$ cat src/rtl/clock_alarm_pkg.sv
// Shared widths and the time-of-day record for the clock_alarm block.
package clock_alarm_pkg;

   localparam int HR_W      = 2;
   localparam int MIN_W     = 2;
   localparam int SEC_W     = 2;
   localparam int ALM_MIN_W = 3;
   localparam int DIV_W     = 16;

   typedef struct packed {
      logic [HR_W-1:0]  hours;
      logic [MIN_W-1:0] minutes;
      logic [SEC_W-1:0] seconds;
   } clk_time_t;

endpackage

$ cat src/rtl/mod_counter.sv
// Modulo-MOD counter stage: advances when en_i is high, carry_o flags the wrap.
// carry_o is combinational so a chain of stages ripples within one edge.
module mod_counter
   import clock_alarm_pkg::*;
#(
   parameter int MOD = 4,
   parameter int W   = SEC_W
) (
   input  logic         clk,
   input  logic         rst_n,
   input  logic         en_i,
   output logic [W-1:0] cnt_o,
   output logic         carry_o
);

   localparam logic [W-1:0] LAST = W'(MOD - 1);

   logic [W-1:0] cnt_q;
   logic [W-1:0] cnt_d;

   always_comb begin
      cnt_d = cnt_q;
      if (en_i) begin
         cnt_d = (cnt_q == LAST) ? '0 : cnt_q + W'(1);
      end
   end

   // Reset input is active-high despite its name.
   always_ff @(posedge clk) begin
      if (rst_n) cnt_q <= '0;
      else       cnt_q <= cnt_d;
   end

   assign cnt_o   = cnt_q;
   assign carry_o = en_i && (cnt_q == LAST);

endmodule

$ cat src/rtl/clock_alarm.sv
// Time-of-day counter (prescaler + sec/min/hr chain) with a registered hh:mm alarm compare.
// Time updates on the tick edge; alarm lags the time registers by one cycle.
module clock_alarm
   import clock_alarm_pkg::*;
#(
   parameter int TICK_DIV = 1,
   parameter int SEC_MOD  = 4,
   parameter int MIN_MOD  = 4,
   parameter int HR_MOD   = 4
) (
   input  logic                 clk,
   input  logic                 rst_n,
   input  logic                 ena,
   input  logic [HR_W-1:0]      alarm_hours,
   input  logic [ALM_MIN_W-1:0] alarm_minutes,
   output logic [HR_W-1:0]      hours,
   output logic [MIN_W-1:0]     minutes,
   output logic [SEC_W-1:0]     seconds,
   output logic                 alarm
);

   localparam logic [DIV_W-1:0] DIV_LAST = DIV_W'(TICK_DIV - 1);

   logic [DIV_W-1:0] div_q;
   logic [DIV_W-1:0] div_d;
   logic             tick;
   logic             sec_carry;
   logic             min_carry;
   logic             hr_carry_unused;
   clk_time_t        now;
   logic             match;
   logic             alarm_q;
   logic             alarm_d;

   // Prescaler holds its phase while ena is low, so no tick is lost.
   always_comb begin
      div_d = div_q;
      tick  = 1'b0;
      if (ena) begin
         if (div_q == DIV_LAST) begin
            div_d = '0;
            tick  = 1'b1;
         end else begin
            div_d = div_q + DIV_W'(1);
         end
      end
   end

   always_ff @(posedge clk) begin
      if (rst_n) div_q <= '0;
      else       div_q <= div_d;
   end

   mod_counter #(.MOD(SEC_MOD), .W(SEC_W)) u_sec (
      .clk     (clk),
      .rst_n   (rst_n),
      .en_i    (tick),
      .cnt_o   (now.seconds),
      .carry_o (sec_carry)
   );

   mod_counter #(.MOD(MIN_MOD), .W(MIN_W)) u_min (
      .clk     (clk),
      .rst_n   (rst_n),
      .en_i    (sec_carry),
      .cnt_o   (now.minutes),
      .carry_o (min_carry)
   );

   mod_counter #(.MOD(HR_MOD), .W(HR_W)) u_hr (
      .clk     (clk),
      .rst_n   (rst_n),
      .en_i    (min_carry),
      .cnt_o   (now.hours),
      .carry_o (hr_carry_unused)
   );

   // Alarm minutes are one bit wider, so settings 4..7 can never match.
   always_comb begin
      match   = (alarm_hours == now.hours) && (alarm_minutes == {1'b0, now.minutes});
      alarm_d = match;
   end

   always_ff @(posedge clk) begin
      if (rst_n) alarm_q <= 1'b0;
      else       alarm_q <= alarm_d;
   end

   assign hours   = now.hours;
   assign minutes = now.minutes;
   assign seconds = now.seconds;
   assign alarm   = alarm_q;

endmodule

$ cat config.mk
export PLATFORM = ihp-sg13g2
export DESIGN_NAME = clock_alarm
export DESIGN_NICKNAME = d
export VERILOG_FILES = /design/src/rtl/clock_alarm_pkg.sv /design/src/rtl/mod_counter.sv /design/src/rtl/clock_alarm.sv
export SDC_FILE = /design/constraint.sdc
export NUM_CORES = 1
export LEC_CHECK = 0
export BUFFER_PORTS_ARGS = -buffer_cell sg13g2_buf_2
export CAP_MARGIN = 20
export CORE_MARGIN = 18
export CORE_UTILIZATION = 40
export DETAILED_ROUTE_END_ITERATION = 8
export MAX_ROUTING_LAYER = Metal4
export PLACE_DENSITY = 0.66
export SYNTH_ARGS = -nofsm -noshare
export SYNTH_HDL_FRONTEND = slang
export SYNTH_SLANG_ARGS = --single-unit
$ cat constraint.sdc
create_clock -name clk -period 2.83 [get_ports clk]
set_clock_uncertainty 0.2 [all_clocks]
set_input_delay 0.4245 -clock clk [delete_from_list [all_inputs] [get_ports clk]]
set_output_delay 0.4245 -clock clk [all_outputs]
set_load 0.02 [all_outputs]
==> results of run 1 <==
## critical path, stage by stage
cell	delay, ns
buf_2	0.08
nand4_1	0.34
nor4_1	0.31
nand2_1	0.11
o21ai_1	0.05
## layout by cell type (no fill, tap or decap), types with 5 or more instances in the layout
cell and count:
dfrbpq_1 23, tiehi 23, nor2_1 21, buf_2 14, nand3_1 10, nand2_1 8
inv_1 7, xnor2_1 7, o21ai_1 7, nand4_1 6, xor2_1 6, nor4_1 6
nor3_1 5, buf_4 5, buf_1 5
## cell type report
class                      instances  area [um^2]  share of cell area
clock buffer                       5         72.6              0.0272
multi-input combinational        103         1100               0.412
sequential                        23         1130               0.423
clock inverter                     1         5.44             0.00204
timing repair buffer              19          163              0.0613
inverter                           6         32.7              0.0123
tie                               23          167              0.0626
## registers in the layout (all words and copies together), names as in the netlist
| name | count |
|---|---|
| u_sec.cnt_o | 2 |
| u_min.cnt_o | 2 |
| div_q | 16 |
| u_hr.cnt_o | 2 |
| alarm | 1 |
## cells by family after synthesis
family	after synthesis
xor+xnor	13
compound gates	12
buf+inv	13
flops	23
other cells	1
simple gates	75
mux	3
## routing by layer
metal,global-route usage,part of all wire,vias to the layer above
Metal4,0,0.0060,0
Metal1,-,-,565
Metal5,-,0,-
Metal3,0.0664,0.43,8
Metal2,0.116,0.56,440
## metrics by stage
step	instances	power, mW
detailed placement	174	0.488
CTS	180	0.627
global placement	174	0.488
finish	180	0.621
global route	180	0.644
floorplan	162	0.477
## worst paths after layout
kind / end / slack, ns / from / cells after the start
setup reg to reg: div_q[15]$_SDFFE_PP0P_ / 1.38 / div_q[0]$_SDFFE_PP0P_ / 4
hold / removal: div_q[15]$_SDFFE_PP0P_ / 0.14 / div_q[15]$_SDFFE_PP0P_ / 2
hold reg to reg: div_q[15]$_SDFFE_PP0P_ / 0.14 / div_q[15]$_SDFFE_PP0P_ / 2
setup / recovery: div_q[15]$_SDFFE_PP0P_ / 1.37 / ena / 5
## where the power goes
part,total (mW),switching [mW],internal [mW]
registers,0.450,0.00505,0.445
logic,0.0325,0.0194,0.0131
clock network,0.138,0.0714,0.0662
total,0.621,0.0958,0.525
==> results_dict.tcl, run 1 <==
set metrics [dict create \
    synth_xor_area_frac 0.0811 \
    hold_ws_ns 0.137 \
    cts_resized 0 \
    wl_metal2_um 2060 \
    hold_viol_final 0 \
    ys.flop_type "dfrbpq_1" \
    fillers 348 \
    clk_pin_slew_ns 0.04 \
    arrival_ns 1.32 \
    antenna_found_initial 0 \
    routed_wl_um 3690 \
    hold_buffers 0 \
    core-area_um2 5450 \
    wl_per_cell_um 20.5 \
    grt_util_all_layers 0.0613 \
    synth-simple-area-share 0.317 \
    seq_area_frac_synth 0.484 \
    firstDrtPassIters 4 \
    synth_mux_area_frac 0.0234 \
    core.rowCount 19 \
    ys_top_cells_by_area "dfrbpq_1 48%, nor2_1 6.6%, xnor2_1 4.4%" \
    dpl_cell_area_um2 2590 \
    fin_util 0.489 \
    finalCriticalPeriod_ns 1.46 \
    dr_wl_metal4_um 22 \
    wl_metal3_um 1610 \
    portBuffers 14 \
    maxCapViolCount 0 \
    fin_crit_sh 0.516 \
    worstSetupPathType "input port to register" \
    relSlewSlack 0.839 \
    viasPerCell 5.63 \
    vdd_drop_max_mv 1.55 \
    fmax_ghz 0.685 \
    start_kind "input port" \
    ctsLongestPathBuffers 2 \
    yosys.area.top_type_share 0.484 \
    start_util 0.427 \
    drc_errors 0 \
    nets 189 \
    setup_tns_ns 0 \
    dr.first_iter.drc_count 48 \
    yosysUniqueCellTypes 27 \
    synth_comb_area_leader "simple AND/OR/NAND/NOR gates" \
    vias 1013 \
    die_y_um 112 \
    yosys.area.top_type "dfrbpq_1" \
    drv_fanout 0 \
    place_congestion 0.533 \
    die_w_um 112 \
    synth.top_cells.by_count "23 x dfrbpq_1, 21 x nor2_1, 10 x nand3_1, 8 x nand2_1" \
    taps 0 \
    postRouteAntennaNets 0 \
    stdcell_area_um2 2670 \
    synth_area_um2 2330 \
    cts_setup_buffers 0 \
    tritoncts "built" \
    die-area_um2 12600 \
    cellLeakagePower_nw 178 \
    area_growth_pct 14.6 \
    syn_inst 140 \
    worst_pin_slew_ns 0.403 \
    cp-end-kind "register" \
    insertion_delay_ns 0.19 \
    grt_pass1_wl_um 6170 \
    drive_above_1_share 0.139 \
    io_pins 15 \
    grt_pass1_vias 1021 \
    htree_levels 2 \
    grt_max_degree 9 \
    ys.warnings.count 1 \
    critPathRequiredTime_ns 2.69 \
    dpl.hpwl_um 2860 \
    hold_class "register to register" \
    synth_compound_area_frac 0.0499 \
    grt_setup_unrepaired "no" \
    syn-mean-instance-area_um2 16.6 \
    diodes 0 \
    clockRootBuffer "buf_4" \
    dpl_worst_slack_ns 1.21 \
    status "finished clean" \
    ys_seq_elements 23 \
    cp_max_fo 8 \
    setup_ws_ns 1.37 \
    yosysMostFrequentCell "dfrbpq_1" \
    grt_overflow 0 \
    finalMaxSlewViolations 0 \
    clock-sinks 23 \
    p_per_area_nw_per_um2 233 \
    setup_violations 0 \
    cts_buffers 5 \
]
No activity file was read; power rests on OpenSTA's default activity.
==> run 2: changes to the inputs <==
==> constraint.sdc (replaced) <==
create_clock -name clk -period 1.5 [get_ports clk]
set_clock_uncertainty 0.2 [all_clocks]
set_input_delay 0.225 -clock clk [delete_from_list [all_inputs] [get_ports clk]]
set_output_delay 0.225 -clock clk [all_outputs]
set_load 0.02 [all_outputs]
==> run 2 against run 1 <==
  * Non-clock buffer count grew 3
  * Critical path depth is the same
  * Die area unchanged
  * First-iteration DRC count shrank 4.2%
  * Flip-flop and latch count unchanged
  * Worst setup slack got worse by 1.3 ns
  * Power is 88% higher
  * Final cell count up 1.7%
  * Cell area grew 1.2%
  * Largest power group unchanged
==> results_dict.tcl, run 2 (synthesis gave the netlist of run 1 again) <==
set metrics [dict create \
    clk_pin_slew_ns 0.04 \
    worstSetupPathType "register to register" \
    core.rowCount 19 \
    tritoncts "built" \
    cellLeakagePower_nw 181 \
    cp_max_fo 7 \
    reg2reg_depth 5 \
    fin_crit_sh 0.925 \
    die_w_um 112 \
    largest_reg_flops 16 \
    area_growth_pct 15.9 \
    cts_buffers 5 \
    clockRootBuffer "buf_4" \
    highest_layer "Metal4" \
    finalMaxSlewViolations 0 \
    portBuffers 14 \
    relSlewSlack 0.890 \
    drc_errors 0 \
    drive_above_1_share 0.137 \
    hold_viol_final 0 \
    start_util 0.427 \
    place_congestion 0.533 \
    total_power_mw 1.17 \
    status "finished clean" \
    grt_max_degree 9 \
    switchingPower_mw 0.176 \
    dr_wl_metal4_um 28 \
    hold_path_depth 3 \
    taps 0 \
    start_kind "register" \
    finalCriticalPeriod_ns 1.39 \
    drv_fanout 0 \
    grt_overflow 0 \
    insertion_delay_ns 0.19 \
    sw_frac_of_total 0.151 \
    viasPerCell 5.67 \
    hold_class "input port to register" \
    firstDrtPassIters 4 \
    setup_violations 0 \
    clock-sinks 23 \
    wl_metal2_um 2030 \
    reg2reg_from "div_q[3]$_SDFFE_PP0P_" \
    holdPathEnd "alarm$_SDFF_PP0_" \
    combPwrFrac 0.054 \
    critPathRequiredTime_ns 1.36 \
    reg2reg_slack_ns 0.11 \
    postRouteAntennaNets 0 \
    maxCapViolCount 0 \
    dpl_cell_area_um2 2600 \
    grt_pass1_vias 1029 \
    dpl.hpwl_um 2840 \
    htree_levels 2 \
    grt_pass1_wl_um 6070 \
    hold_ws_ns 0.0183 \
    stdcell_area_um2 2700 \
    antenna_found_initial 0 \
    routed_wl_um 3720 \
    diodes 0 \
    io_pins 15 \
    die_y_um 112 \
    hold_buffers 1 \
    grt_util_all_layers 0.0609 \
    seqPwrFrac 0.728 \
    largest-register "div_q" \
    arrival_ns 1.25 \
    final_cell_mix "23 x dfrbpq_1, 23 x tiehi, 21 x nor2_1" \
    wl_per_cell_um 20.3 \
    setup_tns_ns 0 \
    vias 1037 \
    grt_setup_unrepaired "no" \
    nets 192 \
    vdd_drop_max_mv 3.43 \
    worst_pin_slew_ns 0.275 \
    cp-end-kind "register" \
    ctsLongestPathBuffers 2 \
    fmax_ghz 0.721 \
    die-area_um2 12600 \
    worstHoldStart "alarm_minutes[1]" \
    cts_setup_buffers 0 \
    wl_metal3_um 1660 \
    rr_endpoint "u_hr.cnt_o[1]$_SDFFE_PP0P_" \
    p_int_mw 0.991 \
    dr.first_iter.drc_count 46 \
    cts_resized 0 \
    p_per_area_nw_per_um2 433 \
    power_frac_clock 0.218 \
    core-area_um2 5450 \
]
-- run 2: changes by cell type in the layout (fill, tap and decap cells not counted), sizes merged --
cell,change
buf,+2
dlygate4sd3,+1
-- run 2: worst max-delay path, stage by stage, from the launching register on --
cell	delay (ns)
dfrbpq_1	0.24
nor4_2	0.17
nand3_1	0.28
buf_1	0.15
or3_1	0.15
a21oi_1	0.07
-- run 2: routing by layer --
metal   global-route usage  up-vias
Metal4                   0        0
Metal1                   -      573
Metal3              0.0693        6
Metal2               0.111      458
Metal5                   -        -
-- run 2: layout make-up --
type / count / area (um^2)
Inverter: 6 / 32.7
Clock inverter: 1 / 5.44
Tie cell: 23 / 167
Clock buffer: 5 / 72.6
Fill cell: 317 / 2750
Sequential cell: 23 / 1130
Multi-Input combinational cell: 103 / 1100
Timing Repair Buffer: 22 / 194
-- run 2: through the flow --
step                setup slack, ns  utilization  cells
finish                        0.112        0.495    183
global route                 0.0138        0.495    183
CTS                           0.122        0.495    183
detailed placement            0.150        0.478    176
global placement              0.184        0.478    176
floorplan                     0.320            -    162
-- run 2: power groups by stage --
stage | clock network, mW | logic (mW) | registers [mW]
2_1_floorplan | 0 | 0.0388 | 0.861
3_3_place_gp | 0 | 0.0588 | 0.860
3_5_place_dp | 0 | 0.0609 | 0.861
4_1_cts | 0.264 | 0.0627 | 0.849
5_1_grt | 0.288 | 0.0705 | 0.849
6_report | 0.254 | 0.0635 | 0.850
-- run 2: how the worst max path moves through the flow --
stage | start | endpoint | slack, ns | cells after the start
after global routing | div_q[3]$_SDFFE_PP0P_ | u_hr.cnt_o[1]$_SDFFE_PP0P_ | 0.01 | 5
after global placement | div_q[13]$_SDFFE_PP0P_ | u_min.cnt_o[1]$_SDFFE_PP0P_ | 0.18 | 4
after detailed placement | div_q[3]$_SDFFE_PP0P_ | u_min.cnt_o[1]$_SDFFE_PP0P_ | 0.15 | 4
after floorplan | div_q[3]$_SDFFE_PP0P_ | u_min.cnt_o[1]$_SDFFE_PP0P_ | 0.32 | 5
after CTS | div_q[3]$_SDFFE_PP0P_ | u_hr.cnt_o[1]$_SDFFE_PP0P_ | 0.12 | 5
final | div_q[3]$_SDFFE_PP0P_ | u_hr.cnt_o[1]$_SDFFE_PP0P_ | 0.11 | 5
==> run 3: changes to the inputs <==
--- a/config.mk
+++ b/config.mk
@@ -10,8 +10,10 @@
 export CORE_MARGIN = 18
 export CORE_UTILIZATION = 40
 export DETAILED_ROUTE_END_ITERATION = 8
+export HOLD_SLACK_MARGIN = 0.08
 export MAX_ROUTING_LAYER = Metal4
 export PLACE_DENSITY = 0.66
+export REMOVE_ABC_BUFFERS = 1
 export SYNTH_ARGS = -nofsm -noshare
 export SYNTH_HDL_FRONTEND = slang
 export SYNTH_SLANG_ARGS = --single-unit
==> run 3 against run 2 <==
  * Sequential power hardly changed
  * Worst setup slack worse by 0.028 ns
  * Cell area is 1.7% higher
  * Critical path depth is 1 higher
  * Global-route usage is 0.36 points higher
  * Critical endpoint is now alarm$_SDFF_PP0_
  * Hold slack better by 0.081 ns
  * Via count is 3.1% higher
==> results_dict.tcl, run 3 (synthesis gave the netlist of run 1 again) <==
set metrics [dict create \
    fin_crit_sh 0.944 \
    place_congestion 0.549 \
    cts_resized 0 \
    clockRootBuffer "buf_4" \
    worst_pin_slew_ns 0.277 \
    max_stage_delay_ns 0.40 \
    cpMostUsedCell "dlygate4sd3_1" \
    critPathRequiredTime_ns 1.38 \
    fin_util 0.504 \
    cts_setup_buffers 0 \
    maxCapViolCount 0 \
    clk_pin_slew_ns 0.04 \
    fmax_ghz 0.706 \
    cp-end-kind "register" \
    wl_per_cell_um 20.0 \
    postRouteAntennaNets 0 \
    dpl.hpwl_um 2930 \
    cts_buffers 5 \
    vias 1069 \
    stdcell_count 187 \
    die-area_um2 12600 \
    largest_reg_flops 16 \
    grt_overflow 0 \
    clock-sinks 23 \
    hold_viol_final 0 \
    core-area_um2 5450 \
    dr_wl_metal4_um 131 \
    core.rowCount 19 \
    insertion_delay_ns 0.19 \
    start_util 0.427 \
    diodes 0 \
    relSlewSlack 0.889 \
    setup_violations 0 \
    arrival_ns 1.29 \
    largest-register "div_q" \
    setup_tns_ns 0 \
    grt_pass1_vias 1107 \
    cp_slowest_cell "dlygate4sd3_1" \
    status "finished clean" \
    firstDrtPassIters 4 \
    total_power_mw 1.17 \
    finalCriticalPeriod_ns 1.42 \
    wl_metal3_um 1610 \
    fillers 330 \
    final_cell_mix "23 x dfrbpq_1, 23 x tiehi, 21 x nor2_1" \
    die_y_um 112 \
    portBuffers 14 \
    nets 196 \
    finalMaxSlewViolations 0 \
    cp_max_fo 2 \
    ctsLongestPathBuffers 2 \
    tritoncts "built" \
    viasPerCell 5.72 \
    drv_fanout 0 \
    vdd_drop_max_mv 2.66 \
    grt_setup_unrepaired "no" \
    cellLeakagePower_nw 176 \
    area_growth_pct 17.9 \
    path_cells "dlygate4sd3_1, buf_2, nand2b_1, nand3_1, a221oi_1, dlygate4sd3_1" \
    worstSetupPathType "input port to register" \
    critPathBufInv 3 \
    start_kind "input port" \
    taps 0 \
    grt_max_degree 9 \
    grt_util_all_layers 0.0645 \
    routed_wl_um 3740 \
    cp_top_family "buffers and inverters" \
    place_inst 178 \
    hold_class "input port to register" \
    wl_metal2_um 2000 \
    hold_buffers 3 \
    drive_above_1_share 0.134 \
    io_pins 15 \
    antenna_found_initial 0 \
    drc_errors 0 \
    grt_pass1_wl_um 6470 \
    htree_levels 2 \
    p_per_area_nw_per_um2 428 \
    die_w_um 112 \
    dr.first_iter.drc_count 135 \
]
## run 3: changes by cell type in the layout (fill, tap and decap cells not counted)
cell	previous run	this run
dlygate4sd3_1	1	3
buf_1	7	9
## run 3: path summary, 6_finish.rpt
check        slack [ns]  cells after the start                endpoint                       start
max                0.08                      6        alarm$_SDFF_PP0_              alarm_hours[0]
min                 0.1                      4   div_q[2]$_SDFFE_PP0P_                         ena
min reg2reg        0.14                      2  div_q[15]$_SDFFE_PP0P_      div_q[15]$_SDFFE_PP0P_
max reg2reg        0.09                      5        alarm$_SDFF_PP0_  u_hr.cnt_o[1]$_SDFFE_PP0P_
## run 3: power breakdown
group          internal (mW)  switching [mW]
clock network          0.125           0.133
registers              0.840         0.00849
logic                 0.0286          0.0380
total                  0.994           0.179
## run 3: layout make-up
cell class	count	area (um^2)	share of cell area
Multi-Input combinational cell	103	1100	0.400
Tie cell	23	167	0.0608
Timing Repair Buffer	26	241	0.0880
Sequential cell	23	1130	0.411
Inverter	6	32.7	0.0119
Clock inverter	1	5.44	0.00198
Clock buffer	5	72.6	0.0265
## run 3: stage by stage
stage	instance area, um^2	setup WS (ns)	hold WS, ns
final	2740	0.0842	0.0988
after detailed placement	2620	0.124	0.130
after floorplan	2420	0.211	0.0777
after CTS	2740	0.0745	0.0929
after global routing	2740	0.0112	0.115
after global placement	2620	0.172	0.124
## run 3: layer usage
metal | vias up | global-route usage | share of wire
Metal5 | - | - | 0
Metal2 | 463 | 0.123 | 0.53
Metal1 | 578 | - | -
Metal3 | 28 | 0.0690 | 0.43
Metal4 | 0 | 0 | 0.035
## run 3: worst register-to-register path, stage by stage, from the launching register on
cell	delay (ns)
dfrbpq_1	0.21
xor2_1	0.12
nor4_1	0.14
nand3_1	0.11
a221oi_1	0.11
dlygate4sd3_1	0.40
